The PDK used here is ASAP7 with modified .lib files: the timing, capacitance and power values were changed, while the .lef, .gds and wire RC files are unchanged. All results below are for the modified .lib, and differ from what the original PDK gives.

[config.mk]
export PLATFORM = asap7
export DESIGN_NAME = eda_strobe_scan_ram_flat
export DESIGN_NICKNAME = d
export VERILOG_FILES = /design/src/rtl/eda_strobe_scan_ram_if.sv /design/src/rtl/eda_strobe_scan_ram.sv /design/src/flat_wrapper.sv
export SDC_FILE = /design/constraint.sdc
export NUM_CORES = 1
export LEC_CHECK = 0
export ABC_AREA = 1
export BUFFER_PORTS_ARGS = -buffer_cell BUFx4_ASAP7_75t_R
export CORE_MARGIN = 1
export CORE_UTILIZATION = 30
export CORNER = WC
export CTS_BUF_LIST = BUFx16f_ASAP7_75t_R
export DETAILED_ROUTE_END_ITERATION = 12
export GPL_TIMING_DRIVEN = 0
export HOLD_SLACK_MARGIN = 15.0
export SLEW_MARGIN = 20
export SYNTH_ARGS = -nofsm -noshare
export SYNTH_HDL_FRONTEND = slang
export SYNTH_SLANG_ARGS = --single-unit
export TNS_END_PERCENT = 5
export WC_NLDM_LIB_FILES = /design/modified/asap7sc7p5t_AO_RVT_SS_nldm_211120.lib /design/modified/asap7sc7p5t_INVBUF_RVT_SS_nldm_220122.lib /design/modified/asap7sc7p5t_OA_RVT_SS_nldm_211120.lib /design/modified/asap7sc7p5t_SIMPLE_RVT_SS_nldm_211120.lib /design/modified/asap7sc7p5t_SEQ_RVT_SS_nldm_220123.lib
[constraint.sdc]
# times in ps, capacitances in fF
create_clock -name clk -period 1154 [get_ports clk]
set_input_delay 57.7 -clock clk [delete_from_list [all_inputs] [get_ports clk]]
set_output_delay 57.7 -clock clk [all_outputs]
set_load 10 [all_outputs]
[src/rtl/eda_strobe_scan_ram_if.sv]
// eda_strobe_scan_ram_if: bundle of mark, query, scan and result signals
// between the region controller side (master) and the visited-bit map (slave).
// The neighbour-mark signals exist only when EDA_NEIGHBOR_MARK_EN is defined.
interface eda_strobe_scan_ram_if #(
  parameter int P          = 2,
  parameter int ADDR_WIDTH = 6,
  parameter int CNT_WIDTH  = 7
);
  logic                             clear;
  logic [P-1:0]                     mark_valid;
  logic [P-1:0][ADDR_WIDTH-1:0]     mark_addr;
  logic [ADDR_WIDTH-1:0]            query_addr;
  logic                             query_bit;
  logic                             scan_req;
  logic                             scan_busy;
  logic                             next_valid;
  logic                             next_ready;
  logic [ADDR_WIDTH-1:0]            next_addr;
  logic                             iterated_all;
  logic [CNT_WIDTH-1:0]             mark_count;
  logic                             all_marked;
`ifdef EDA_NEIGHBOR_MARK_EN
  logic                             nbr_mark_valid;
  logic [ADDR_WIDTH-1:0]            nbr_center_addr;
`endif

  modport master (
    output clear, mark_valid, mark_addr, query_addr, scan_req, next_ready,
`ifdef EDA_NEIGHBOR_MARK_EN
    output nbr_mark_valid, nbr_center_addr,
`endif
    input  query_bit, scan_busy, next_valid, next_addr, iterated_all,
    input  mark_count, all_marked
  );

  modport slave (
    input  clear, mark_valid, mark_addr, query_addr, scan_req, next_ready,
`ifdef EDA_NEIGHBOR_MARK_EN
    input  nbr_mark_valid, nbr_center_addr,
`endif
    output query_bit, scan_busy, next_valid, next_addr, iterated_all,
    output mark_count, all_marked
  );
endinterface

[src/rtl/eda_strobe_scan_ram.sv]
// eda_strobe_scan_ram: M x N visited-bit map with P mark ports, a running
// count of marked pixels and a raster-order scanner that hands out the next
// unvisited pixel at or after the cursor. Defining EDA_NEIGHBOR_MARK_EN adds
// a 3x3 neighbourhood mark port clipped at the image borders.
module eda_strobe_scan_ram #(
  parameter int M          = 8,
  parameter int N          = 8,
  parameter int I_WIDTH    = 3,
  parameter int J_WIDTH    = 3,
  parameter int ADDR_WIDTH = I_WIDTH + J_WIDTH,
  parameter int P          = 2,
  parameter int CNT_WIDTH  = $clog2(M*N+1)
) (
  input logic                 clk,
  input logic                 reset_n,
  eda_strobe_scan_ram_if.slave bus
);

  localparam int CELLS = M * N;

  typedef enum logic [1:0] {IDLE, SCAN, HOLD, DONE} state_t;

  state_t                state_q, state_d;
  logic [CELLS-1:0]      map_q;
  logic [CELLS-1:0]      set_vec;
  logic [CELLS-1:0]      new_bits;
  logic [CNT_WIDTH-1:0]  count_q;
  logic [CNT_WIDTH-1:0]  new_count;
  logic [ADDR_WIDTH-1:0] cursor_q, cursor_d;
  logic [ADDR_WIDTH-1:0] next_addr_q, next_addr_d;
  logic [I_WIDTH-1:0]    row_ptr_q, row_ptr_d;
  logic [N-1:0]          row_bits;
  logic [N-1:0]          col_mask;
  logic [N-1:0]          candidate;
  logic                  hit;
  logic [J_WIDTH-1:0]    hit_col;

  function automatic logic in_range(input logic [ADDR_WIDTH-1:0] a);
    return (int'(a[ADDR_WIDTH-1:J_WIDTH]) < M) && (int'(a[J_WIDTH-1:0]) < N);
  endfunction

  function automatic int cell_index(input logic [ADDR_WIDTH-1:0] a);
    return int'(a[ADDR_WIDTH-1:J_WIDTH]) * N + int'(a[J_WIDTH-1:0]);
  endfunction

  // Collect every bit being marked this cycle from all ports into one vector,
  // so duplicates across ports collapse naturally.
  always_comb begin
    set_vec = '0;
    for (int p = 0; p < P; p++) begin
      if (bus.mark_valid[p] && in_range(bus.mark_addr[p]))
        set_vec[cell_index(bus.mark_addr[p])] = 1'b1;
    end
`ifdef EDA_NEIGHBOR_MARK_EN
    if (bus.nbr_mark_valid && in_range(bus.nbr_center_addr)) begin
      for (int dr = -1; dr <= 1; dr++) begin
        for (int dc = -1; dc <= 1; dc++) begin
          if ((int'(bus.nbr_center_addr[ADDR_WIDTH-1:J_WIDTH]) + dr >= 0) &&
              (int'(bus.nbr_center_addr[ADDR_WIDTH-1:J_WIDTH]) + dr < M) &&
              (int'(bus.nbr_center_addr[J_WIDTH-1:0]) + dc >= 0) &&
              (int'(bus.nbr_center_addr[J_WIDTH-1:0]) + dc < N))
            set_vec[(int'(bus.nbr_center_addr[ADDR_WIDTH-1:J_WIDTH]) + dr) * N +
                    int'(bus.nbr_center_addr[J_WIDTH-1:0]) + dc] = 1'b1;
        end
      end
    end
`endif
  end

  // Count only bits that flip from 0 to 1 this cycle.
  always_comb begin
    new_bits  = set_vec & ~map_q;
    new_count = '0;
    for (int i = 0; i < CELLS; i++)
      new_count = new_count + CNT_WIDTH'(new_bits[i]);
  end

  // Visited map and marked-pixel counter; clear wins over marks.
  always_ff @(posedge clk or negedge reset_n) begin
    if (!reset_n) begin
      map_q   <= '0;
      count_q <= '0;
    end else if (bus.clear) begin
      map_q   <= '0;
      count_q <= '0;
    end else begin
      map_q   <= map_q | set_vec;
      count_q <= count_q + new_count;
    end
  end

  // Candidate columns of the row under scan: unvisited, including this
  // cycle's marks, and not before the cursor column on the cursor row.
  always_comb begin
    row_bits = map_q[int'(row_ptr_q)*N +: N] | set_vec[int'(row_ptr_q)*N +: N];
    col_mask = '0;
    for (int c = 0; c < N; c++)
      col_mask[c] = (row_ptr_q != cursor_q[ADDR_WIDTH-1:J_WIDTH]) ||
                    (c >= int'(cursor_q[J_WIDTH-1:0]));
    candidate = ~row_bits & col_mask;
    hit     = 1'b0;
    hit_col = '0;
    for (int c = N - 1; c >= 0; c--) begin
      if (candidate[c]) begin
        hit     = 1'b1;
        hit_col = J_WIDTH'(c);
      end
    end
  end

  // Scan FSM next-state logic, one row examined per SCAN cycle.
  always_comb begin
    state_d     = state_q;
    row_ptr_d   = row_ptr_q;
    cursor_d    = cursor_q;
    next_addr_d = next_addr_q;
    case (state_q)
      IDLE: begin
        if (bus.scan_req) begin
          state_d   = SCAN;
          row_ptr_d = cursor_q[ADDR_WIDTH-1:J_WIDTH];
        end
      end
      SCAN: begin
        if (hit) begin
          next_addr_d = {row_ptr_q, hit_col};
          state_d     = HOLD;
        end else if (int'(row_ptr_q) < M - 1) begin
          row_ptr_d = row_ptr_q + I_WIDTH'(1);
        end else begin
          state_d = DONE;
        end
      end
      HOLD: begin
        if (bus.next_ready) begin
          cursor_d = next_addr_q;
          state_d  = IDLE;
        end
      end
      DONE: begin
        state_d = DONE;
      end
      default: state_d = IDLE;
    endcase
  end

  // Scan FSM registers; clear aborts any scan and rewinds the cursor.
  always_ff @(posedge clk or negedge reset_n) begin
    if (!reset_n) begin
      state_q     <= IDLE;
      row_ptr_q   <= '0;
      cursor_q    <= '0;
      next_addr_q <= '0;
    end else if (bus.clear) begin
      state_q   <= IDLE;
      row_ptr_q <= '0;
      cursor_q  <= '0;
    end else begin
      state_q     <= state_d;
      row_ptr_q   <= row_ptr_d;
      cursor_q    <= cursor_d;
      next_addr_q <= next_addr_d;
    end
  end

  assign bus.query_bit    = in_range(bus.query_addr) ? map_q[cell_index(bus.query_addr)] : 1'b0;
  assign bus.scan_busy    = (state_q == SCAN);
  assign bus.next_valid   = (state_q == HOLD);
  assign bus.next_addr    = next_addr_q;
  assign bus.iterated_all = (state_q == DONE);
  assign bus.mark_count   = count_q;
  assign bus.all_marked   = (count_q == CNT_WIDTH'(CELLS));

endmodule
[src/flat_wrapper.sv]
// flat-port wrapper written by rule: the top's interface ports become plain ports
module eda_strobe_scan_ram_flat 
#(
  parameter int M          = 8,
  parameter int N          = 8,
  parameter int I_WIDTH    = 3,
  parameter int J_WIDTH    = 3,
  parameter int ADDR_WIDTH = I_WIDTH + J_WIDTH,
  parameter int P          = 2,
  parameter int CNT_WIDTH  = $clog2(M*N+1)
)
  (clk, reset_n, bus_clear, bus_mark_valid, bus_mark_addr, bus_query_addr, bus_scan_req, bus_next_ready, bus_query_bit, bus_scan_busy, bus_next_valid, bus_next_addr, bus_iterated_all, bus_mark_count, bus_all_marked);
  eda_strobe_scan_ram_if #(.P(P), .ADDR_WIDTH(ADDR_WIDTH), .CNT_WIDTH(CNT_WIDTH)) bus_i ();
  input logic clk;
  input logic reset_n;
  input wire logic [$bits(bus_i.clear)-1:0] bus_clear;
  input wire logic [$bits(bus_i.mark_valid)-1:0] bus_mark_valid;
  input wire logic [$bits(bus_i.mark_addr)-1:0] bus_mark_addr;
  input wire logic [$bits(bus_i.query_addr)-1:0] bus_query_addr;
  input wire logic [$bits(bus_i.scan_req)-1:0] bus_scan_req;
  input wire logic [$bits(bus_i.next_ready)-1:0] bus_next_ready;
  output wire logic [$bits(bus_i.query_bit)-1:0] bus_query_bit;
  output wire logic [$bits(bus_i.scan_busy)-1:0] bus_scan_busy;
  output wire logic [$bits(bus_i.next_valid)-1:0] bus_next_valid;
  output wire logic [$bits(bus_i.next_addr)-1:0] bus_next_addr;
  output wire logic [$bits(bus_i.iterated_all)-1:0] bus_iterated_all;
  output wire logic [$bits(bus_i.mark_count)-1:0] bus_mark_count;
  output wire logic [$bits(bus_i.all_marked)-1:0] bus_all_marked;
  assign bus_i.clear = bus_clear;
  assign bus_i.mark_valid = bus_mark_valid;
  assign bus_i.mark_addr = bus_mark_addr;
  assign bus_i.query_addr = bus_query_addr;
  assign bus_i.scan_req = bus_scan_req;
  assign bus_i.next_ready = bus_next_ready;
  assign bus_query_bit = bus_i.query_bit;
  assign bus_scan_busy = bus_i.scan_busy;
  assign bus_next_valid = bus_i.next_valid;
  assign bus_next_addr = bus_i.next_addr;
  assign bus_iterated_all = bus_i.iterated_all;
  assign bus_mark_count = bus_i.mark_count;
  assign bus_all_marked = bus_i.all_marked;
  eda_strobe_scan_ram #(.M(M), .N(N), .I_WIDTH(I_WIDTH), .J_WIDTH(J_WIDTH), .ADDR_WIDTH(ADDR_WIDTH), .P(P), .CNT_WIDTH(CNT_WIDTH)) u_core (.clk(clk), .reset_n(reset_n), .bus(bus_i));
endmodule
[asap7_excerpts/config.mk]
# Excerpt of asap7/config.mk
# The design's config.mk overrides what is set with ?=.
export DONT_USE_CELLS          = *x1p*_ASAP7* *xp*_ASAP7*
export DONT_USE_CELLS          += SDF* ICG*
export IO_PLACER_H             ?= M4
export IO_PLACER_V             ?= M5
export PLACE_DENSITY ?= 0.60
export MIN_ROUTING_LAYER       ?= M2
export MIN_CLK_ROUTING_LAYER   ?= M4
export MAX_ROUTING_LAYER       ?= M7
[asap7_excerpts/tech.lef]
# Excerpt of asap7/lef/asap7_tech_1x_201209.lef
LAYER M1
  TYPE ROUTING ;
  DIRECTION VERTICAL ;
  PITCH 0.036 ;
  WIDTH 0.018 ;
END M1
LAYER M2
  TYPE ROUTING ;
  DIRECTION HORIZONTAL ;
  WIDTH 0.018 ;
  PITCH 0.045 0.036 ;
END M2
LAYER M3
  TYPE ROUTING ;
  DIRECTION VERTICAL ;
  PITCH 0.036 ;
  WIDTH 0.018 ;
END M3
LAYER M4
  TYPE ROUTING ;
  DIRECTION HORIZONTAL ;
  PITCH 0.048 ;
  WIDTH 0.024 ;
END M4
LAYER M5
  TYPE ROUTING ;
  DIRECTION VERTICAL ;
  PITCH 0.048 ;
  WIDTH 0.024 ;
END M5
LAYER M6
  TYPE ROUTING ;
  DIRECTION HORIZONTAL ;
  PITCH 0.064 ;
  WIDTH 0.032 ;
END M6
LAYER M7
  TYPE ROUTING ;
  DIRECTION VERTICAL ;
  PITCH 0.064 ;
  WIDTH 0.032 ;
  TYPE ROUTING ;
  DIRECTION VERTICAL ;
END M7
# Excerpt of asap7/lef/asap7sc7p5t_28_R_1x_220121a.lef
SITE asap7sc7p5t
  CLASS CORE ;
  SIZE 0.054 BY 0.270 ;
END asap7sc7p5t
[asap7_excerpts/setRC.tcl]
# Excerpt of asap7/setRC.tcl
# Resistance in kohm and capacitance in fF, per um of wire. Final timing uses extracted values instead.
set_layer_rc -layer M2 -resistance 4.62311E-02 -capacitance 1.84542E-01
set_layer_rc -layer M3 -resistance 3.63251E-02 -capacitance 1.53955E-01
set_layer_rc -layer M4 -resistance 2.03083E-02 -capacitance 1.89434E-01
set_layer_rc -layer M5 -resistance 1.93005E-02 -capacitance 1.71593E-01
set_layer_rc -layer M6 -resistance 1.18619E-02 -capacitance 1.76146E-01
set_layer_rc -layer M7 -resistance 1.25311E-02 -capacitance 1.47030E-01
set_wire_rc -signal -resistance 3.23151E-02 -capacitance 1.73323E-01
set_wire_rc -clock -resistance 5.13971E-02 -capacitance 1.44549E-01
[asap7_excerpts/modified/cells.lib]
/* modified .lib (not the original values) */
/* An excerpt, not the whole library; the values are the modified ones that the flow read. It holds,
   for a selection of cell families, the type with the most total area after synthesis (run 1). Some
   cells of the worst setup path after layout (run 1) are included. Some of that path's arcs have
   their delay table, with only the index points near the path's slews and loads. Of an arc's
   conditions, only those that set its delay on the path are kept. Further tables are examples, with
   their first few index points only. All files have the units and conditions of the first.
   Everything else is left out. */
/* /design/modified/asap7sc7p5t_AO_RVT_SS_nldm_211120.lib (modified) */
library (asap7sc7p5t_AO_RVT_SS_nldm_211120) {
  delay_model : table_lookup;
  capacitive_load_unit (1,ff);
  leakage_power_unit : "1pW";
  time_unit : "1ps";
  voltage_unit : "1V";
  nom_voltage : 0.63;
  lu_table_template (delay_template_7x7_x1) {
    variable_1 : input_net_transition;
    variable_2 : total_output_net_capacitance;
  }
  power_lut_template (power_template_7x7_x1) {
    variable_1 : input_transition_time;
    variable_2 : total_output_net_capacitance;
  }
  cell (AO21x1_ASAP7_75t_R) {
    area : 0.08748;
    leakage_power () {
      value : 2824.16;
    }
    pin (Y) {
      direction : output;
      function : "(A1 * A2) + (B)";
      internal_power () {
        related_pin : "B";
        when : "(!A1 * !A2)";
        rise_power (power_template_7x7_x1) {
          index_1 ("5, 10, 20");
          index_2 ("0.72, 1.44, 2.88");
          values ( \
            "0.113943, 0.117681, 0.120537", \
            "0.110642, 0.114525, 0.117651", \
            "0.104574, 0.108009, 0.111899" \
          );
        }
      }
    }
    pin (A1) {
      direction : input;
      capacitance : 0.41675;
    }
    pin (A2) {
      direction : input;
      capacitance : 0.427884;
    }
    pin (B) {
      direction : input;
      capacitance : 0.428604;
    }
  }
  cell (AOI22x1_ASAP7_75t_R) {
    area : 0.1458;
    pin (Y) {
      direction : output;
      function : "(!A1 * !B1) + (!A1 * !B2) + (!A2 * !B1) + (!A2 * !B2)";
      timing () {
        related_pin : "B1";
        timing_sense : negative_unate;
        timing_type : combinational;
        when : "(!A1 * A2 * B2)";
        cell_rise (delay_template_7x7_x1) {
          index_1 ("5, 10");
          index_2 ("1.44, 2.88, 5.76, 11.52");
          values ( \
            "16.9808, 23.8511, 37.5352, 64.8769", \
            "18.1133, 24.9871, 38.6787, 66.0038" \
          );
        }
      }
    }
    pin (A1) {
      direction : input;
      capacitance : 0.800001;
    }
    pin (A2) {
      direction : input;
      capacitance : 0.908893;
    }
    pin (B1) {
      direction : input;
      capacitance : 0.729914;
    }
    pin (B2) {
      direction : input;
      capacitance : 0.841064;
    }
  }
}
/* /design/modified/asap7sc7p5t_INVBUF_RVT_SS_nldm_220122.lib (modified) */
library (asap7sc7p5t_INVBUF_RVT_SS_nldm_211120) {
  lu_table_template (delay_template_7x7_x1) {
    variable_1 : input_net_transition;
    variable_2 : total_output_net_capacitance;
  }
  power_lut_template (power_template_7x7_x1) {
    variable_1 : input_transition_time;
    variable_2 : total_output_net_capacitance;
  }
  cell (BUFx2_ASAP7_75t_R) {
    area : 0.0729;
    leakage_power () {
      value : 2131.07;
    }
    pin (Y) {
      direction : output;
      function : "A";
      timing () {
        related_pin : "A";
        timing_sense : positive_unate;
        timing_type : combinational;
        cell_fall (delay_template_7x7_x1) {
          index_1 ("10, 20, 40");
          index_2 ("2.88, 5.76, 11.52");
          values ( \
            "30.577, 37.6967, 50.7254", \
            "33.8463, 40.9565, 54.0083", \
            "40.181, 47.2629, 60.1793" \
          );
        }
      }
    }
    pin (A) {
      direction : input;
      capacitance : 0.379875;
    }
  }
  cell (INVx1_ASAP7_75t_R) {
    area : 0.04374;
    leakage_power () {
      value : 1089.02;
    }
    pin (Y) {
      direction : output;
      function : "!A";
      timing () {
        related_pin : "A";
        timing_sense : negative_unate;
        timing_type : combinational;
        cell_rise (delay_template_7x7_x1) {
          index_1 ("10, 20, 40, 80, 160");
          index_2 ("0.72, 1.44, 2.88, 5.76");
          values ( \
            "9.24735, 12.9758, 20.296, 34.8395", \
            "12.0159, 15.8228, 23.1593, 37.6857", \
            "15.9325, 21.1927, 29.1556, 43.724", \
            "21.1166, 28.4412, 39.44, 55.7254", \
            "27.6581, 37.8102, 53.1785, 76.0144" \
          );
        }
      }
      internal_power () {
        related_pin : "A";
        rise_power (power_template_7x7_x1) {
          index_1 ("5, 10, 20");
          index_2 ("0.72, 1.44, 2.88");
          values ( \
            "0.104507, 0.106121, 0.107268", \
            "0.10152, 0.10382, 0.105171", \
            "0.0980968, 0.0996867, 0.101381" \
          );
        }
      }
    }
    pin (A) {
      direction : input;
      capacitance : 0.410924;
    }
  }
}
/* /design/modified/asap7sc7p5t_OA_RVT_SS_nldm_211120.lib (modified) */
library (asap7sc7p5t_OA_RVT_SS_nldm_211120) {
  lu_table_template (delay_template_7x7_x1) {
    variable_1 : input_net_transition;
    variable_2 : total_output_net_capacitance;
  }
  cell (OA21x2_ASAP7_75t_R) {
    area : 0.10206;
    leakage_power () {
      value : 4542.14;
    }
    pin (Y) {
      direction : output;
      function : "(A1 * B) + (A2 * B)";
    }
    pin (A1) {
      direction : input;
      capacitance : 0.446314;
    }
    pin (A2) {
      direction : input;
      capacitance : 0.472344;
    }
    pin (B) {
      direction : input;
      capacitance : 0.462499;
    }
  }
  cell (OAI21x1_ASAP7_75t_R) {
    area : 0.11664;
    pin (Y) {
      direction : output;
      function : "(!A1 * !A2) + (!B)";
      timing () {
        related_pin : "A2";
        timing_sense : negative_unate;
        timing_type : combinational;
        cell_fall (delay_template_7x7_x1) {
          index_1 ("10, 20");
          index_2 ("1.44, 2.88");
          values ( \
            "9.80135, 13.7779", \
            "11.4975, 15.4552" \
          );
        }
      }
    }
    pin (A1) {
      direction : input;
      capacitance : 0.894569;
    }
    pin (A2) {
      direction : input;
      capacitance : 0.760699;
    }
    pin (B) {
      direction : input;
      capacitance : 1.01578;
    }
  }
}
/* /design/modified/asap7sc7p5t_SIMPLE_RVT_SS_nldm_211120.lib (modified) */
library (asap7sc7p5t_SIMPLE_RVT_SS_nldm_211120) {
  lu_table_template (delay_template_7x7_x1) {
    variable_1 : input_net_transition;
    variable_2 : total_output_net_capacitance;
  }
  cell (AND2x2_ASAP7_75t_R) {
    area : 0.08748;
    pin (Y) {
      direction : output;
      function : "(A * B)";
      timing () {
        related_pin : "A";
        timing_sense : positive_unate;
        timing_type : combinational;
        cell_fall (delay_template_7x7_x1) {
          index_1 ("10, 20, 40");
          index_2 ("1.44, 2.88");
          values ( \
            "16.9348, 19.4946", \
            "18.8479, 21.4138", \
            "22.8482, 25.4044" \
          );
        }
      }
    }
    pin (A) {
      direction : input;
      capacitance : 0.344572;
    }
    pin (B) {
      direction : input;
      capacitance : 0.377599;
    }
  }
  cell (AND3x1_ASAP7_75t_R) {
    area : 0.08748;
    leakage_power () {
      value : 1266.55;
    }
    pin (Y) {
      direction : output;
      function : "(A * B * C)";
    }
    pin (A) {
      direction : input;
      capacitance : 0.422474;
    }
    pin (B) {
      direction : input;
      capacitance : 0.393572;
    }
    pin (C) {
      direction : input;
      capacitance : 0.392964;
    }
  }
  cell (FAx1_ASAP7_75t_R) {
    area : 0.20412;
    leakage_power () {
      value : 2356.74;
    }
    pin (CON) {
      direction : output;
      function : "(!A * !B) + (!A * !CI) + (!B * !CI)";
    }
    pin (SN) {
      direction : output;
      function : "(A * B * !CI) + (A * !B * CI) + (!A * B * CI) + (!A * !B * !CI)";
      timing () {
        related_pin : "B";
        timing_sense : positive_unate;
        timing_type : combinational;
        when : "(A * !CI)";
        cell_rise (delay_template_7x7_x1) {
          index_1 ("20, 40, 80");
          index_2 ("0.72, 1.44, 2.88, 5.76");
          values ( \
            "48.2052, 66.3163, 101.805, 171.815", \
            "53.9852, 71.9934, 107.478, 177.593", \
            "64.5526, 83.9096, 119.908, 190.082" \
          );
        }
      }
    }
    pin (A) {
      direction : input;
      capacitance : 1.34514;
    }
    pin (B) {
      direction : input;
      capacitance : 1.47182;
    }
    pin (CI) {
      direction : input;
      capacitance : 1.11688;
    }
  }
  cell (NAND2x1_ASAP7_75t_R) {
    area : 0.08748;
    leakage_power () {
      value : 1356.47;
    }
    pin (Y) {
      direction : output;
      function : "(!A) + (!B)";
      timing () {
        related_pin : "B";
        timing_sense : negative_unate;
        timing_type : combinational;
        cell_rise (delay_template_7x7_x1) {
          index_1 ("10, 20");
          index_2 ("0.72, 1.44");
          values ( \
            "12.565, 17.022", \
            "15.7932, 20.0877" \
          );
        }
      }
    }
    pin (A) {
      direction : input;
      capacitance : 0.832409;
    }
    pin (B) {
      direction : input;
      capacitance : 0.832;
    }
  }
  cell (NOR2x1_ASAP7_75t_R) {
    area : 0.08748;
    leakage_power () {
      value : 1663.61;
    }
    pin (Y) {
      direction : output;
      function : "(!A * !B)";
      timing () {
        related_pin : "A";
        timing_sense : negative_unate;
        timing_type : combinational;
        cell_fall (delay_template_7x7_x1) {
          index_1 ("40, 80, 160");
          index_2 ("0.72, 1.44, 2.88, 5.76");
          values ( \
            "14.905, 17.8573, 22.6549, 31.4148", \
            "20.5268, 24.4948, 30.9937, 41.2789", \
            "28.5506, 34.0255, 43.1664, 57.1238" \
          );
        }
      }
    }
    pin (A) {
      direction : input;
      capacitance : 1.01542;
    }
    pin (B) {
      direction : input;
      capacitance : 1.03211;
    }
  }
  cell (OR3x1_ASAP7_75t_R) {
    area : 0.08748;
    leakage_power () {
      value : 2079.01;
    }
    pin (Y) {
      direction : output;
      function : "(A) + (B) + (C)";
      timing () {
        related_pin : "A";
        timing_sense : positive_unate;
        timing_type : combinational;
        cell_rise (delay_template_7x7_x1) {
          index_1 ("5, 10");
          index_2 ("0.72, 1.44, 2.88");
          values ( \
            "10.0104, 12.5464, 17.4059", \
            "10.9179, 13.4664, 18.3488" \
          );
        }
      }
    }
    pin (A) {
      direction : input;
      capacitance : 0.549179;
    }
    pin (B) {
      direction : input;
      capacitance : 0.510903;
    }
    pin (C) {
      direction : input;
      capacitance : 0.511424;
    }
  }
  cell (TIEHIx1_ASAP7_75t_R) {
    area : 0.04374;
    leakage_power () {
      value : 1.71535;
    }
    pin (H) {
      direction : output;
      function : "1";
    }
  }
  cell (XOR2x2_ASAP7_75t_R) {
    area : 0.16038;
    leakage_power () {
      value : 3094.04;
    }
    pin (Y) {
      direction : output;
      function : "(A * !B) + (!A * B)";
      timing () {
        related_pin : "A";
        timing_sense : positive_unate;
        timing_type : combinational;
        when : "!B";
        cell_rise (delay_template_7x7_x1) {
          index_1 ("5, 10, 20");
          index_2 ("1.44, 2.88, 5.76");
          values ( \
            "25.9173, 30.7077, 38.9615", \
            "27.0601, 31.8402, 40.0882", \
            "29.0287, 33.8087, 42.0434" \
          );
        }
      }
    }
    pin (A) {
      direction : input;
      capacitance : 0.601551;
    }
    pin (B) {
      direction : input;
      capacitance : 0.639821;
    }
  }
}
/* /design/modified/asap7sc7p5t_SEQ_RVT_SS_nldm_220123.lib (modified) */
library (asap7sc7p5t_SEQ_RVT_SS_nldm_220123) {
  lu_table_template (delay_template_7x7) {
    variable_1 : input_net_transition;
    variable_2 : total_output_net_capacitance;
  }
  power_lut_template (passive_power_template_7x1) {
    variable_1 : input_transition_time;
  }
  cell (DFFASRHQNx1_ASAP7_75t_R) {
    area : 0.37908;
    leakage_power () {
      value : 6487.11;
    }
    pin (QN) {
      direction : output;
      function : "IQN";
      timing () {
        related_pin : "CLK";
        timing_sense : non_unate;
        timing_type : rising_edge;
        cell_rise (delay_template_7x7) {
          index_1 ("5, 10, 20");
          index_2 ("0.72, 1.44");
          values ( \
            "67.1159, 74.3523", \
            "68.7553, 76.0048", \
            "72.0645, 79.321" \
          );
        }
      }
    }
    pin (CLK) {
      direction : input;
      capacitance : 0.438322;
      internal_power () {
        when : "(!D * !RESETN * !SETN * !QN)";
        rise_power (passive_power_template_7x1) {
          index_1 ("5, 10, 20");
          values ( \
            "0.297175, 0.294974, 0.291488" \
          );
        }
      }
    }
    pin (D) {
      direction : input;
      capacitance : 0.533089;
    }
    pin (RESETN) {
      direction : input;
      capacitance : 0.711065;
    }
    pin (SETN) {
      direction : input;
      capacitance : 1.03667;
    }
    ff (IQN,IQNN) {
      clear : "!SETN";
      clocked_on : "CLK";
      next_state : "!D";
      preset : "!RESETN";
    }
  }
}
# results with the modified .lib
# ---- Yosys cells after proc, flatten, opt, wreduce, memory -nomap -nowiden
# Index checks and enable logic that the tools add are counted.
dict set report word_totals {
  wordCells 165
  mem_count 0
  ram_bits 0
  in_bits 25
  latch_bits 0
  ff_bits 88
  romBits 0
}
dict set report classes {
  eq_ne 10
  n_shift 2
  n_div 0
  mux 41
  reduce_logical 17
  mul 0
  order_cmp 13
  addsub 68
  bitwise 8
}
# cell count
set ops {}
lappend ops {{7-bit by 1-bit adder with 7-bit output} 62}
lappend ops {{64-bit two-way mux} 3}
lappend ops {{64-bit OR} 2}
lappend ops {{64-bit by 7-bit variable part select with 8-bit output} 2}
lappend ops {{32-bit by 8-bit < comparator with 1-bit output (second input constant)} 3}
lappend ops {{64-bit AND} 1}
lappend ops {{32-bit by 1-bit >= comparator with 1-bit output (second input constant)} 2}
lappend ops {{64-bit NOT} 1}
lappend ops {{3-bit two-way mux} 12}
lappend ops {{6-bit by 3-bit adder with 7-bit output} 3}
lappend ops {{6-bit two-way mux} 3}
lappend ops {{1-bit demux with 6-bit select} 2}
lappend ops {{1-bit two-way mux} 12}
lappend ops {{2-bit two-way mux} 5}
lappend ops {{3-bit >= comparator (first input constant)} 3}
lappend ops {{3-bit inequality test (second input constant)} 3}
lappend ops {{8-bit AND} 1}
lappend ops {{8-bit NOT} 1}
lappend ops {{8-bit OR} 1}
lappend ops {{2-bit one-hot mux with 4 select lines} 1}
lappend ops {{7-bit adder} 1}
lappend ops {{7-bit equality test (second input constant)} 1}
lappend ops {{1-bit logical OR} 7}
lappend ops {{7-bit two-way mux} 1}
lappend ops {{other kinds (20)} 26}

# ---- Logic depth before layout (Yosys ltp)
# Gate-level depths: netlist (run 1).
dict set report depth {
  ltp_word 74
  ltp_mapped 30
}

# ---- Least setup slack after synthesis (run 1)
# OpenSTA, ideal clock, no wires.
dict set report synth_timing {
  path_type {input -> register}
  start {input port bus_mark_addr[9]}
  end {register u_core.count_q[5] (netlist: u_core.bus.mark_count[5])}
  t_arrival_ps 934.1
  required_time_ps 1124.8
  n_path_buf 1
  setup_slack_ps 190.7
  stages 30
  path_cell_list {BUFx3 > INVx2 > AND3x1 > AND2x2 > OAI21x1 > XOR2x2 > FAx1 > INVx1 > FAx1 > INVx1 > FAx1 > INVx1 > FAx1 > INVx1 > FAx1 > INVx1 > FAx1 > INVx1 > FAx1 > INVx1 > FAx1 > INVx1 > FAx1 > INVx1 > FAx1 > INVx1 > AND2x2 > OAI21x1 > OAI21x1 > NOR2x2}
}
dict set report synth_between {
  elab_chain_len 73
}
# element line
set synth_rtl {}
lappend synth_rtl {{from (decl)} flat_wrapper.sv:18} ;# input wire logic [$bits(bus_i.mark_addr)-1:0] bus_mark_addr;
lappend synth_rtl {{6-bit by 3-bit adder with 7-bit output (*)} eda_strobe_scan_ram.sv:43} ;# return int'(a[ADDR_WIDTH-1:J_WIDTH]) * N + int'(a[J_WIDTH-1:0]);
lappend synth_rtl {{32-bit by 1-bit >= comparator with 1-bit output (not written as such) / 32-bit by 8-bit < comparator with 1-bit output (equally long branches)} eda_strobe_scan_ram.sv:52} ;# set_vec[cell_index(bus.mark_addr[p])] = 1'b1;
lappend synth_rtl {{1-bit logical AND (not written as such)} eda_strobe_scan_ram.sv:52}
lappend synth_rtl {{1-bit two-way mux (not written as such)} eda_strobe_scan_ram.sv:52}
lappend synth_rtl {{1-bit demux with 6-bit select (*)} eda_strobe_scan_ram.sv:52}
lappend synth_rtl {{64-bit OR (no source line) (*)} -}
lappend synth_rtl {{64-bit two-way mux (*)} eda_strobe_scan_ram.sv:51} ;# if (bus.mark_valid[p] && in_range(bus.mark_addr[p]))
lappend synth_rtl {{64-bit AND (*)} eda_strobe_scan_ram.sv:72} ;# new_bits = set_vec & ~map_q;
lappend synth_rtl {{1-bit by 1-bit adder with 2-bit output} eda_strobe_scan_ram.sv:75} ;# new_count = new_count + CNT_WIDTH'(new_bits[i]);
lappend synth_rtl {{7-bit by 1-bit adder with 7-bit output (61 in series)} eda_strobe_scan_ram.sv:75}
lappend synth_rtl {{7-bit by 1-bit adder with 7-bit output (*)} eda_strobe_scan_ram.sv:75}
lappend synth_rtl {{7-bit adder (*)} eda_strobe_scan_ram.sv:88} ;# count_q <= count_q + new_count;
lappend synth_rtl {{7-bit two-way mux (*)} eda_strobe_scan_ram.sv:83} ;# end else if (bus.clear) begin
lappend synth_rtl {{to (signal assigned)} eda_strobe_scan_ram.sv:88}
lappend synth_rtl {{to (decl)} eda_strobe_scan_ram.sv:27} ;# logic [CNT_WIDTH-1:0] count_q;
# Mark *: on every way between the ends. The rest lies on a longest branch, timed or not.
# A chain may end at the register's enable or synchronous reset.

# ---- Worst setup path in the final report (run 1)
dict set report layout_timing {
  start {input port bus_mark_valid[1]}
  end {register u_core.count_q[5] (netlist: u_core.bus.mark_count[5])}
}
dict set report layout_between {
  elab_chain_len 67
}
# element line
set layout_rtl {}
lappend layout_rtl {{from (decl)} flat_wrapper.sv:17} ;# input wire logic [$bits(bus_i.mark_valid)-1:0] bus_mark_valid;
lappend layout_rtl {{64-bit two-way mux (*)} eda_strobe_scan_ram.sv:51}
lappend layout_rtl {{64-bit AND (*)} eda_strobe_scan_ram.sv:72}
lappend layout_rtl {{1-bit by 1-bit adder with 2-bit output} eda_strobe_scan_ram.sv:75}
lappend layout_rtl {{7-bit by 1-bit adder with 7-bit output (61 in series)} eda_strobe_scan_ram.sv:75}
lappend layout_rtl {{7-bit by 1-bit adder with 7-bit output (*)} eda_strobe_scan_ram.sv:75}
lappend layout_rtl {{7-bit adder (*)} eda_strobe_scan_ram.sv:88}
lappend layout_rtl {{7-bit two-way mux (*)} eda_strobe_scan_ram.sv:83}
# Marks and branches as above.

# ---- The excerpt's cells in the synthesized netlist (run 1)
# cell_type count total_area_um2
set synth_cells_by_type {}
lappend synth_cells_by_type {DFFASRHQNx1 88 33.359}
lappend synth_cells_by_type {AO21x1 107 9.360}
lappend synth_cells_by_type {INVx1 203 8.879}
lappend synth_cells_by_type {FAx1 40 8.165}
lappend synth_cells_by_type {OA21x2 69 7.042}
lappend synth_cells_by_type {NAND2x1 74 6.474}
lappend synth_cells_by_type {AND3x1 66 5.774}
lappend synth_cells_by_type {OAI21x1 42 4.899}
lappend synth_cells_by_type {OR3x1 49 4.287}
lappend synth_cells_by_type {NOR2x1 48 4.199}
lappend synth_cells_by_type {BUFx2 48 3.499}
lappend synth_cells_by_type {AND2x2 32 2.799}
lappend synth_cells_by_type {XOR2x2 7 1.123}
lappend synth_cells_by_type {AOI22x1 3 0.437}
lappend synth_cells_by_type {TIEHIx1 1 0.044}
lappend synth_cells_by_type {{types not in the excerpt (21)} 195 23.838}
lappend synth_cells_by_type {total 1072 124.178}

# ---- Cell delays on the worst setup path of the routed design (run 1)
# Loads are pin plus wire capacitance. Wire resistance can move a delay away from a plain table lookup.
dict set report layout_path_start {
  path_type {input -> register}
  input_arrival_ps 57.7
}
# cell_type pins edges wire_delay_in_ps in_slew_ps output_load_fF cell_delay_ps
set layout_path_arcs {}
lappend layout_path_arcs {BUFx4 A->Y fall->fall 0.0 0.1 3.20 34.7}
lappend layout_path_arcs {BUFx2 A->Y fall->fall 0.9 19.6 5.43 39.4}
lappend layout_path_arcs {BUFx2 A->Y fall->fall 1.4 32.7 5.82 44.7}
lappend layout_path_arcs {AND2x2 A->Y fall->fall 1.0 34.0 0.87 20.6}
lappend layout_path_arcs {AOI22x1 B1->Y fall->rise 0.1 6.9 3.03 24.8}
lappend layout_path_arcs {INVx1 A->Y rise->fall 0.5 44.8 0.90 16.0}
lappend layout_path_arcs {NAND2x1 B->Y fall->rise 0.0 16.1 1.24 17.6}
lappend layout_path_arcs {FAx1 CI->SN rise->fall 0.1 37.4 1.89 89.1}
lappend layout_path_arcs {FAx1 B->SN fall->fall 0.3 84.8 1.07 80.8}
lappend layout_path_arcs {INVx1 A->Y fall->rise 0.2 52.0 1.17 21.1}
lappend layout_path_arcs {FAx1 CI->SN rise->fall 0.1 24.7 1.28 70.1}
lappend layout_path_arcs {FAx1 CI->SN fall->fall 0.1 59.7 1.68 89.6}
lappend layout_path_arcs {{[... 5 more ...]} - - - - - -}
lappend layout_path_arcs {FAx1 B->SN rise->fall 0.1 23.4 0.52 49.7}
lappend layout_path_arcs {INVx1 A->Y fall->rise 0.0 29.4 1.56 18.9}
lappend layout_path_arcs {FAx1 B->SN rise->rise 0.2 23.8 1.64 72.2}
lappend layout_path_arcs {NOR2x1 A->Y rise->fall 0.1 84.3 2.30 28.9}
lappend layout_path_arcs {FAx1 CI->CON fall->rise 0.2 29.4 0.49 28.3}
lappend layout_path_arcs {INVx1 A->Y rise->fall 0.0 44.8 2.18 22.9}
lappend layout_path_arcs {FAx1 CI->CON fall->rise 0.1 25.8 0.45 26.9}
lappend layout_path_arcs {INVx1 A->Y rise->fall 0.0 43.8 0.95 16.1}
lappend layout_path_arcs {AND2x2 A->Y fall->fall 0.1 16.3 1.89 18.9}
lappend layout_path_arcs {OAI21x1 A2->Y fall->rise 0.1 9.6 1.32 12.7}
lappend layout_path_arcs {OAI21x1 A2->Y rise->fall 0.1 19.2 2.15 13.3}
lappend layout_path_arcs {NOR2x2 B->Y fall->rise 0.2 27.9 0.57 9.5}
dict set report layout_path_end {
  t_arrival_ps 1085.6
  required_time_ps 1180.7
  setup_slack_ps 95.1
}

# results with the modified .lib
==> results of run 1 <==
[worst max-delay path, stage by stage]
cell	delay, ps
BUFx4	35
BUFx2	39
BUFx2	45
AND2x2	21
AOI22x1	25
INVx1	16
NAND2x1	18
FAx1	89
FAx1	81
INVx1	21
FAx1	70
FAx1	90
FAx1	67
INVx1	20
FAx1	49
INVx1	19
FAx1	50
INVx1	19
FAx1	72
NOR2x1	29
FAx1	28
INVx1	23
FAx1	27
INVx1	16
AND2x2	19
OAI21x1	13
OAI21x1	13
NOR2x2	9
[layout by cell type, fill, tap and decap left out, types with 19 or more instances in the layout]
master	count
AND2x2	32
AND3x1	66
AO21x1	107
AO22x1	19
AO32x1	52
AOI21x1	38
BUFx2	49
BUFx4	31
DFFASRHQNx1	88
FAx1	40
INVx1	205
NAND2x1	74
NOR2x1	48
OA21x2	69
OAI21x1	42
OR3x1	49
TIEHIx1	88
[worst max path at each step]
stage	end	slack, ps	cells past startpoint
2_1_floorplan	u_core.bus.mark_count[5]	191	30
3_3_place_gp	u_core.bus.mark_count[5]	35	28
3_5_place_dp	u_core.bus.mark_count[5]	36	28
4_1_cts	u_core.bus.mark_count[5]	94	28
5_1_grt	u_core.bus.mark_count[5]	33	28
6_report	u_core.bus.mark_count[5]	95	28
[registers in the layout (all words and copies together), names as in the netlist]
register and count:
u_core.bus.mark_count 7, u_core.bus.next_addr 6, u_core.cursor_q 6, u_core.map_q 64, u_core.row_ptr_q 3, u_core.state_q 2
[through the flow]
| stage | area [um^2] | setup slack (ps) | total power [mW] | hold WS, ps |
|---|---|---|---|---|
| 2_1_floorplan | 128 | 191 | 0.233 | 32.6 |
| 3_3_place_gp | 136 | 35.4 | 0.265 | 76.0 |
| 3_5_place_dp | 136 | 36.1 | 0.266 | 64.7 |
| 4_1_cts | 140 | 94.0 | 0.342 | 22.9 |
| 5_1_grt | 140 | 33.5 | 0.354 | 22.1 |
| 6_report | 140 | 95.1 | 0.343 | 23.6 |
[kinds of logic after synthesis]
family                     share of synthesized area
DFF                                            0.269
xor gates and xnor gates                      0.0129
AOI/OAI and AO/OA                              0.313
other                                       0.000352
and+or+nand+nor                                0.229
adders and majority gates                     0.0658
buffers and inverters                          0.110
[cell type report]
class,count,share of cell area
tie cells,88,0.0274
clock buffers,11,0.0251
well taps,150,0.0311
multi-input cells,719,0.549
repair buffers,35,0.0284
plain buffers,58,0.0330
clock inverters,5,0.00426
inverters,206,0.0645
flip-flops and latches,88,0.237
[metal layers]
metal | track usage | vias up | share of wire
M1 | - | 3748 | -
M2 | 0.215 | 5860 | 0.38
M3 | 0.170 | 882 | 0.47
M4 | 0.0304 | 83 | 0.14
M5 | 0.0112 | 4 | 0.014
M6 | 0 | 0 | 0.00055
M7 | 0 | - | 0
[power by group through the flow]
stage	clock, mW	sequential [mW]	combinational (mW)
3_3_place_gp	0	0.0813	0.184
2_1_floorplan	0	0.0803	0.153
4_1_cts	0.0765	0.0803	0.186
3_5_place_dp	0	0.0814	0.185
5_1_grt	0.0789	0.0806	0.194
6_report	0.0758	0.0802	0.187
==> impl_summary.md, run 1 <==
Status
The flow ran to the end, and the final reports show no timing, DRC or antenna violations.

Job
Max-cap violations in this run came to 0.

Clock tree
The total number of clock tree sinks is 88. CTS placed an instance of BUFx16f at the clock tree root. The deepest level of the CTS H-tree is 3. The clock tree from TritonCTS is built. The CTS clock-pin slew for the worst setup and hold paths is 17 ps. Buffers inserted during clock tree synthesis total 9. The number of buffers inserted by hold repair at cts is 1. The number of buffers on the longest clock path is 2. The count of cells resized by post-cts repair is 0. The clock latency on the worst-skew pair is 58 ps. The number of setup buffers added after CTS is 0.

Floorplanning
The initial utilization of the core area, before any placement, comes to 0.302. Row generation in the floorplan step produced 75 rows. The die covers 499 um^2. The number of primary I/O pins is between 40 and 50.

The die span in x is 22.3 um. The die is ~22 um tall. The total area inside the core boundary comes to 411 um^2.

Synthesis
After synthesis, the netlist uses 36 different library cells. The biggest area contributor in the post-synthesis netlist is DFFASRHQNx1. Yosys instantiated no cell more often than INVx1. For this run, the number of Yosys warnings is 1.

The gate count of the mapped netlist is 1072. The number of synthesized register bits is 88. Summing every instance area after synthesis gives 124 um^2. By count the netlist is led by 203 x INVx1, 107 x AO21x1, 88 x DFFASRHQNx1. Sorting the synthesized cells by area gives the leading types as DFFASRHQNx1 27%, AO21x1 7.5%, INVx1 7.2%. For this run, the register share of the synthesized area comes to 0.269. The fraction of post-synthesis cell area in the top cell type by area is 0.269.

The synthesized area divided by synthesized cell count is 0.116 um^2. The top flip-flop cell by instance count after synthesis is DFFASRHQNx1. Of all flip-flops after synthesis, the portion carrying an async set or reset was 1.00.

STA
Setup repair after global routing left no endpoint under its margin. The final max-slew violation count came to 0. The final clock skew is 4.12 ps.

Setup violations remaining at the end of the flow were counted as 0. The slew at the pin with the worst max-slew slack is 122 ps. Setup total negative slack on the finished layout was measured at 0 ps.

Derived from the worst setup path, the maximum achievable clock frequency is between 900 and 1000 MHz. The final clock period utilization by the worst path is 0.918. The final count of hold timing violations is 0. Counting I/O delays and the setup requirement, the final critical path takes 1059 ps. The relative slew slack is 0.617.

Power and ir drop
The share of total power dissipated in combinational logic is 0.545. The switching part of the total power is 0.392. The internal power of the cells totals about 210 uW. The leakage power is 2260 nW. For this design the total switching power over the nets is 134 uW.

The relative contribution of the clock network to total power is 0.221. Across the VDD grid, the largest voltage drop is ~0.93 mV. Of the total power, registers draw 0.234. The power per cell area is 2440 nW/um^2.

Worst setup path
STA classifies the critical path endpoint as a register. The startpoint identified for the worst register-to-register timing path is u_core.map_q[24]. The class of the most critical setup path is in -> reg.

In this run the register-to-register setup slack is 154 ps. The sort of element at the start of the critical path is an input pin. The critical path launch point is bus_mark_valid[1]. STA puts the critical path data required time at 1181 ps. Along the worst path, the maximum fanout reaches 10. Data arrives at the worst endpoint at 1086 ps.

The worst register-to-register path ends at u_core.bus.mark_count[5]. The path depth of the worst reg2reg path is 24.

GRT
The via count of the first global-routing pass is 9045. Entering global routing, the biggest net connects 42 pins. The first-pass GRT wire length is 5350 um. For this run, the total global-route usage over all layers was measured as 0.0873.

Summed over all layers, the global routing overflow is 0.

Final layout
From synthesis to final layout, the design area changed by 13.1%. The repair_antennas step left the layout with diodes totalling 0. The proportion of layout cells with a drive suffix above 1 is 0.204. The area taken by multi-input logic gates is 77.1 um^2.

The footprint of the flip-flops and latches is 33.4 um^2. The number of filler instances in the final layout is 2003. The net count of the finished layout is 1270.

At the end of the flow the core is filled with cells to 0.342. The final cell count without fillers is 1360.

Drt
The overall via count from detail_route is 10577. The violation count after the first detailed-routing iteration is ~320. The post-detailed-route via-to-cell ratio is 7.78. The antenna violation net count after detailed routing is 0. In the detailed route, the total length drawn on M3 is 1710 um. The aggregate routed wire length is 3660 um.

The average wire per standard cell is 2.69 um. In the detailed route, the total length drawn on M4 is 513 um. In the routed design, unresolved DRC markers number 0.

For this block, wires on M2 add up to 1380 um. The length of the first detailed-routing pass in iterations is 4.

Placed design
The total placed cells including tap cells is between 1000 and 1500. The count of buffers added on input and output ports is 32. The routability congestion estimate is about 0.63.

The HPWL after detailed placement is about 3000 um.

Worst hold path
The tightest min-delay check is of the in -> async type.
Power figures use the tool's default switching activity.
==> run 2: changes to the inputs <==
Settings changed: CORE_MARGIN 1 to 0.5.
Clock period 1154 ps to 1295 ps, I/O delays scaled along.
# results with the modified .lib
==> run 2 against run 1 <==
Compared with the run above:
- final cell count stayed put
- worst setup slack better by 110 ps
- design area increased by 0.19%
- count of clock-buffer cells in the layout shrank 2
- largest power group unchanged
- non-clock buffer count is the same
- die area fell by 8.8%
- sequential power down 11%
- clock power is 12% lower
- core utilization grew 0.064 points
- global-route usage up 1.1 points
- critical path depth is 4 lower
==> impl_summary.md, run 2 (same netlist as run 1, synthesis figures left out) <==
Drt
The violation count after the first detailed-routing iteration came to 323 (+1.6%). The number of DRC violations after detailed routing came to 0 (unchanged). The average wire per standard cell is 2.69 um (about the same). The aggregate routed wire length is 3660 um (about the same). The antenna violation net count after detailed routing was 0 (unchanged). The overall via count from detail_route came to 10636 (+0.56%).

The post-detailed-route via-to-cell ratio is 7.82 (+0.56%). The length of the first detailed-routing pass in iterations came to 4 (unchanged).

Clock tree
The total number of clock tree sinks is 88 (unchanged). The clock tree from TritonCTS is built. The CTS clock-pin slew for the worst setup and hold paths came to 20 ps (+3 ps). The number of setup buffers added after CTS is 0 (unchanged). The deepest level of the CTS H-tree came to 3 (unchanged).

The tree is rooted in a BUFx16f. The TritonCTS buffer count came to 9 (unchanged). The number of buffers on the longest clock path is 2 (unchanged). The clock latency on the worst-skew pair is 60 ps (+2 ps).

Worst setup path
On the critical path, the stage with the largest delay is an instance of FAx1. The class of the most critical setup path is in -> reg. The stage delay of the slowest cell on the critical path is 110 ps (+20 ps). The data arrival time at the worst-slack endpoint is 1112 ps (+26 ps). The path depth of the worst reg2reg path was 20 (-17%). Counting stages on the worst path, the most repeated cell is FAx1. The capturing element type of the critical path is a register. The data required time at the worst endpoint is 1320 ps (+139 ps). The signal on the critical path passes through BUFx4, BUFx2, BUFx2, AO32x1, NAND2x1, FAx1, INVx1, FAx1, INVx1, FAx1, FAx1, INVx1, FAx1, INVx1, FAx1, INVx1, FAx1, INVx1, FAx1, NOR2x1, FAx1, INVx1, FAx1, NOR2x1.

The sort of element at the start of the critical path is an input pin. The worst reg-to-reg setup slack is 262 ps (+108 ps). In this run the critical register-to-register path is launched from u_core.map_q[24]. The critical-path maximum fanout is 10 (unchanged). The capture point of the worst reg-to-reg path is u_core.bus.mark_count[2].

Worst hold path
The class of the tightest hold or removal check is in -> async.

STA
The final clock period utilization by the worst path is 0.839. The worst hold margin is 30.2 ps (+6.58 ps). The final max-slew violation count is 0 (unchanged). The final total negative setup slack is 0 ps (unchanged).

The count of final setup violators is 0 (unchanged). Based on the critical path, the design can be clocked at up to 920 MHz. The final count of hold timing violations is 0 (unchanged). Setup repair after global routing left no endpoint under its margin. The relative slew slack is 0.600 (-0.0168). The slew at the pin with the worst max-slew slack came to 128 ps (+5.36 ps). After layout, the minimum clock period comes to 1087 ps. The final clock skew is 6.09 ps (+1.97 ps).

GRT
The aggregate global routing overflow is 0 (unchanged). The first-pass GRT wire length came to 5420 um (+1.3%). The overall global routing resource usage is 0.0984 (+0.0111). The via count of the first global-routing pass is 9059 (+0.15%).

The largest net degree at the start of global routing is 89 (+110%).

Placed design
The total cell area at the placement stage was 136 um^2 (-0.47%). The count of buffers from port buffering is 32 (unchanged). The routability congestion estimate is 0.634 (+0.17%). The HPWL after detailed placement was 2960 um (-1.4%).

Power and ir drop
The net switching power is 123 uW (-8.0%). The share of power burned in combinational logic is 0.547 (+0.002). The switching part of the total power is 0.404 (+0.0126). The leakage power was 2260 nW (+0.18%). The design internal power came to 180 uW (-13%). The relative contribution of the clock network to total power was 0.219 (-0.002).

The overall power of the completed layout is 305 uW (-11%). The share of power burned in registers came to 0.234 (about the same). The maximum VDD drop is 0.795 mV (-15%). The power per cell area is 2170 nW/um^2 (-11%).

Final layout
The final instance area is 141 um^2 (+0.19%). The final-stage net count came to 1270 (unchanged). The proportion of layout cells with a drive suffix above 1 is 0.206 (+0.00165). In the layout the commonest cells are 203 x INVx1, 107 x AO21x1, 88 x DFFASRHQNx1, 88 x TIEHIx1, 74 x NAND2x1. The flip-flop count of the largest register, all copies and words added came to 64 (unchanged).

The number of diodes was 0 (unchanged). Leaving out fill and tap cells, the most frequent cell in the layout is INVx1. Counting flops per register, the top entry is u_core.map_q.

The number of filler instances in the final layout is 1997 (-0.30%). Compared with the post-synthesis result, the final layout area differs by 13.3%.

Floorplanning
The cell row count is 75 (unchanged). The area enclosed by the die boundary is 456 um^2 (-8.8%). The die span in x came to 21.3 um (-4.5%). The number of primary I/O pins is 43 (unchanged).

The effective utilization at floorplan is 0.302 (unchanged). The core outline area is 411 um^2 (unchanged). The vertical die dimension was 21.3 um (-4.5%).

Status
The run finished with clean final reports.

Job
The count of max-cap constraint violations is 0 (unchanged).
run 2: cell count changes in the layout (fill, tap and decap cells not counted), sizes merged:
| cell | previous run | this run |
|---|---|---|
| BUF | 104 | 102 |
| CKINVDC | 1 | 3 |
run 2: final cells by class:
| cell class | instances | area [um^2] | share of cell area |
|---|---|---|---|
| repair buffers | 35 | 3.99 | 0.0284 |
| multi-input cells | 719 | 77.1 | 0.548 |
| clock inverters | 7 | 1.50 | 0.0107 |
| plain buffers | 58 | 4.64 | 0.0329 |
| tie cells | 88 | 3.85 | 0.0273 |
| inverters | 206 | 9.05 | 0.0643 |
| well taps | 150 | 4.37 | 0.0311 |
| flip-flops and latches | 88 | 33.4 | 0.237 |
| clock buffers | 9 | 2.89 | 0.0205 |
run 2: worst max-delay path by stage:
stage,startpoint,slack (ps),depth (start not counted),to
finish,bus_mark_valid[1],208,24,u_core.bus.mark_count[2]
global route,bus_mark_valid[1],164,24,u_core.bus.mark_count[2]
CTS,bus_mark_valid[1],221,24,u_core.bus.mark_count[2]
detailed placement,bus_mark_valid[1],163,24,u_core.bus.mark_count[2]
global placement,bus_mark_valid[1],163,24,u_core.bus.mark_count[2]
floorplan,bus_mark_addr[9],325,30,u_core.bus.mark_count[5]
run 2: power groups by stage:
stage	sequential [mW]	clock (mW)	combinational, mW
3_5_place_dp	0.0726	0	0.165
6_report	0.0714	0.0669	0.167
5_1_grt	0.0718	0.0695	0.175
3_3_place_gp	0.0725	0	0.165
2_1_floorplan	0.0716	0	0.136
4_1_cts	0.0715	0.0674	0.166
run 2: worst max-delay path: cells and delay by family:
kind | cells | cell delay (ps)
AO/OA/AOI/OAI | 1 | 45
AND/OR/NAND/NOR | 3 | 67
buffers and inverters | 10 | 275
adder cells (fa/ha/maj) | 10 | 655
run 2: repair_timing:
item	in CTS	in global routing
resized for setup	0	0
hold buffers	0	1
endpoints found under the hold margin	0	5
run 2: per-stage QoR:
| stage | util | setup WS [ps] | std cells |
|---|---|---|---|
| 2_1_floorplan | - | 325 | 1159 |
| 3_3_place_gp | 0.330 | 163 | 1341 |
| 3_5_place_dp | 0.330 | 163 | 1341 |
| 4_1_cts | 0.341 | 221 | 1357 |
| 5_1_grt | 0.342 | 164 | 1360 |
| 6_report | 0.342 | 208 | 1360 |
run 2: metal layers:
layer  global-route usage  up-vias  wire [um]
M1                      -     3747          -
M2                  0.235     5884       1300
M3                  0.193      924       1750
M4                 0.0336       81        543
M5                 0.0197        0         73
M6                      0        0          0
M7                      0        -          0
==> run 3: changes to the inputs <==
Settings changed: ABC_AREA 1 to 0.
Clock period 1295 ps to 1050 ps, I/O delays scaled along.
# results with the modified .lib
==> run 3 against run 2 <==
Compared with the run above:
- the run now ends with setup timing unresolved
- clock power grew 23%
- routed wire length grew 11%
- register-to-register slack got worse by 250 ps
- via count is 5.5% higher
- combinational power up 20%
- non-clock buffer count up 39
- sequential share of layout area fell by 1.5 points
- design area grew 6.9%
- sequential cell count is the same
- critical path type unchanged
- largest power group unchanged
==> impl_summary.md, run 3 <==
Worst setup path
The cell class contributing the biggest share of worst-path delay is adder cells. The worst reg-to-reg setup slack was 16 ps (-246 ps). In this run the critical register-to-register path is captured at u_core.bus.mark_count[4]. The worst setup path is of the in -> reg kind.

The sum of buffers and inverters on the critical path is 10 (unchanged). The cell occurring most often along the worst timing path is FAx1. The capturing element type of the critical path is a register. The data required time at the worst endpoint is 1078 ps (-242 ps).

The worst-path cell with the longest stage delay is FAx1. The critical-path maximum fanout came to 10 (unchanged). STA classifies the critical path startpoint as an input pin. The path depth of the worst reg2reg path is 25 (+25%). The launch instance of the worst register-to-register path is u_core.map_q[38]. The data arrival time at the worst-slack endpoint is 1079 ps (-32 ps). The stage delay of the slowest cell on the critical path came to 98 ps (-12 ps).

Final layout
The library cells used most frequently in the layout, excluding fill and tap cells, are 155 x INVx1, 92 x NAND2x1, 88 x DFFASRHQNx1, 88 x TIEHIx1, 79 x OA21x2. The number of diodes was 0 (unchanged). The final standard cell utilization of the core is 0.348 (+0.00578). The footprint of the flip-flops and latches is 33.4 um^2 (unchanged). The area taken by multi-input logic gates is 83.5 um^2 (+8.3%).

The signed area change from the synthesized netlist to the final layout is 15.4%. The number of filler instances in the final layout is 2099 (+5.1%). The top register by number of flip-flops is u_core.map_q. The final cell count without fillers was 1359 (-0.074%).

The flip-flop count of the largest register, all copies and words added came to 64 (unchanged). The proportion of layout cells with a drive suffix above 1 is 0.345 (+0.139). The most common cell after layout, fill and taps aside is INVx1. The final-stage net count was 1265 (-0.39%).

Synthesis
The top cell type by total area after synthesis is DFFASRHQNx1. Sorting the synthesized cells by area gives the leading types as DFFASRHQNx1 26%, FAx1 6.3%, NAND2x1 6.2%. The top flip-flop cell by instance count after synthesis is DFFASRHQNx1. The fraction of post-synthesis cell area in the top cell type by area is 0.256 (-0.0127). Ranked by instance count, the synthesized netlist is headed by 158 x INVx1, 93 x NAND2x1, 88 x DFFASRHQNx1. The synthesized area divided by synthesized cell count is 0.123 um^2 (+6.2%). The gate count of the mapped netlist is 1059 (-1.2%).

The number of unique standard cell types used by synthesis is 47 (+31%). The number of synthesized register bits is 88 (unchanged). The cell area after synthesis is 130 um^2 (+5.0%). The dominant cell by count in the synthesized netlist is INVx1. The fraction of registers with async set/reset is 1.00 (unchanged).

The portion of the post-synthesis area used by sequential elements was 0.256 (-0.0127). The number of warning messages in the yosys log is 1 (unchanged).

GRT
The overall global routing resource usage is 0.102 (+0.00324). The via count of the first global-routing pass came to 9348 (+3.2%). The first-pass GRT wire length came to 5860 um (+8.2%). The aggregate global routing overflow is 0 (unchanged). The largest net degree at the start of global routing came to 39 (-56%).

Drt
The length of the first detailed-routing pass in iterations was 4 (unchanged). The overall via count from detail_route is 11218 (+5.5%). The total M4 wirelength after detailed routing was 543 um (unchanged). The antenna violation net count after detailed routing is 0 (unchanged). The post-detailed-route via-to-cell ratio came to 8.25 (+5.5%). The aggregate routed wire length is 4060 um (+11%). The average wire per standard cell is 2.99 um (+11%). The violation count after the first detailed-routing iteration was 515 (+59%).

The M3 wire length is 1970 um (+13%). The number of DRC violations after detailed routing was 0 (unchanged). The sum of routed wire segments on M2 is 1450 um (+11%).

STA
The relative slew slack is 0.605 (+0.00475). The final clock skew came to 4.90 ps (-1.19 ps). The post-route worst setup slack came to -0.935 ps (-209 ps). Setup repair after global routing could not meet its margin everywhere. The final count of hold timing violations is 0 (unchanged). The final clock period utilization by the worst path is 1.00. The count of final setup violators came to 1 (+1). After layout, the minimum clock period comes to 1051 ps.

The slew at the pin with the worst max-slew slack is 126 ps (-1.52 ps). The top achievable clock speed is 952 MHz. The final max-slew violation count is 0 (unchanged).

Power and ir drop
The power per cell area is 2440 nW/um^2 (+13%). The maximum VDD drop is 1.07 mV (+34%). The leakage power is 2530 nW (+12%).

Clock tree
The CTS clock-pin slew for the worst setup and hold paths is 17 ps (-3 ps). The deepest level of the CTS H-tree was 3 (unchanged). The TritonCTS buffer count is 9 (unchanged). The clock latency on the worst-skew pair is 59 ps (about the same). The number of buffers on the longest clock path is 2 (unchanged). The total number of clock tree sinks came to 88 (unchanged). The root buffer cell is BUFx16f. TritonCTS built the clock tree.

Status
The final reports fail on setup timing. The flow ran to the end, but the final reports show violations.

Floorplanning
The die span in x is 21.8 um (+2.3%). The vertical die dimension was 21.8 um (+2.3%). The number of primary I/O pins is 43 (unchanged).

The area enclosed by the die boundary is 477 um^2 (+4.7%). The core outline area came to 432 um^2 (+5.1%). The effective utilization at floorplan was 0.302 (-0.000486). The cell row count is 77 (+2.7%).

Worst hold path
The class of the tightest hold or removal check is in -> async.

Placed design
The HPWL after detailed placement was 3160 um (+6.7%). The count of buffers from port buffering is 33 (+3.1%). The total placed cells including tap cells was 1335 (-0.45%).

The routability congestion estimate was 0.614 (-3.1%).

Job
The count of max-cap constraint violations was 0 (unchanged).
[run 3: where the power goes]
group | switching (mW) | internal, mW | leakage [nW] | total [mW]
Combinational | 0.102 | 0.0953 | 2160 | 0.200
Clock | 0.0343 | 0.0481 | 95.5 | 0.0825
Sequential | 0.00373 | 0.0814 | 270 | 0.0854
[run 3: kinds of logic (layout without fill, tap and decap cells)]
logic type / count (synthesis) / in the layout / share of synthesized area
compound gates: 342 / 342 / 0.316
xor+xnor: 32 / 32 / 0.0398
fa+ha+maj: 41 / 41 / 0.0637
simple gates: 308 / 308 / 0.218
flops: 88 / 88 / 0.256
buf+inv: 247 / 306 / 0.107
other cells: 1 / 88 / 0.000336
[run 3: repair_timing]
item / 4_1_cts / 5_1_grt
gates resized for setup: 54 / 15
endpoints found under the setup margin: 5 / 4
setup buffers: 14 / 4
hold buffers: 1 / 0
pin swaps: 28 / 34
endpoints found under the hold margin: 14 / 0
gates cloned: 4 / 0
[run 3: stage by stage]
stage / setup WS (ps) / cell area [um^2] / hold WS [ps] / setup TNS (ps) / power [mW]
detailed placement: -151 / 143 / 61.6 / -654 / 0.280
CTS: -13.2 / 150 / 18.4 / -13.2 / 0.366
floorplan: 10.5 / 134 / 27.4 / 0 / 0.245
finish: -0.935 / 150 / 17.2 / -0.935 / 0.368
global placement: -147 / 142 / 67.9 / -624 / 0.278
global route: -39.8 / 150 / 15.2 / -102 / 0.378
[run 3: how the worst max path moves through the flow]
stage / start / to / slack (ps) / depth (start not counted)
finish: bus_mark_valid[1] / u_core.bus.mark_count[4] / -0.9 / 30
global route: bus_mark_addr[9] / u_core.bus.mark_count[4] / -40 / 31
CTS: bus_mark_addr[7] / u_core.bus.mark_count[4] / -13 / 28
detailed placement: bus_mark_addr[3] / u_core.bus.mark_count[6] / -151 / 29
global placement: bus_mark_addr[3] / u_core.bus.mark_count[6] / -147 / 29
floorplan: bus_mark_addr[0] / u_core.bus.mark_count[6] / 10 / 31
[run 3: final cells by class]
class | count | share of cell area
Timing Repair Buffer | 58 | 0.0491
Buffer | 74 | 0.0434
Inverter | 158 | 0.0471
Tie cell | 88 | 0.0256
Sequential cell | 88 | 0.222
Tap cell | 154 | 0.0298
Clock inverter | 6 | 0.00678
Multi-Input combinational cell | 723 | 0.555
Clock buffer | 10 | 0.0213
[run 3: metal layers]
metal,vias up,GRT usage,part of all wire
M7,-,0,0
M4,96,0.0265,0.13
M6,0,0,0.0039
M5,4,0.0194,0.021
M3,1043,0.201,0.48
M2,6272,0.250,0.36
M1,3803,-,-
[run 3: worst reg2reg max path, stage delays in order (launching register included)]
cell	delay (ps)
DFFASRHQNx1	106
NAND2x1	38
FAx1	59
INVx1	20
FAx1	56
INVx1	20
FAx1	55
INVx1	21
FAx1	98
FAx1	69
INVx1	20
FAx1	48
INVx1	19
FAx1	49
INVx1	18
FAx1	54
BUFx6f	33
NOR2x2	9
FAx1	24
INVx1	21
OR3x1	25
OR2x2	17
OA211x2	35
MAJx2	42
XNOR2x2	35
AND2x2	15
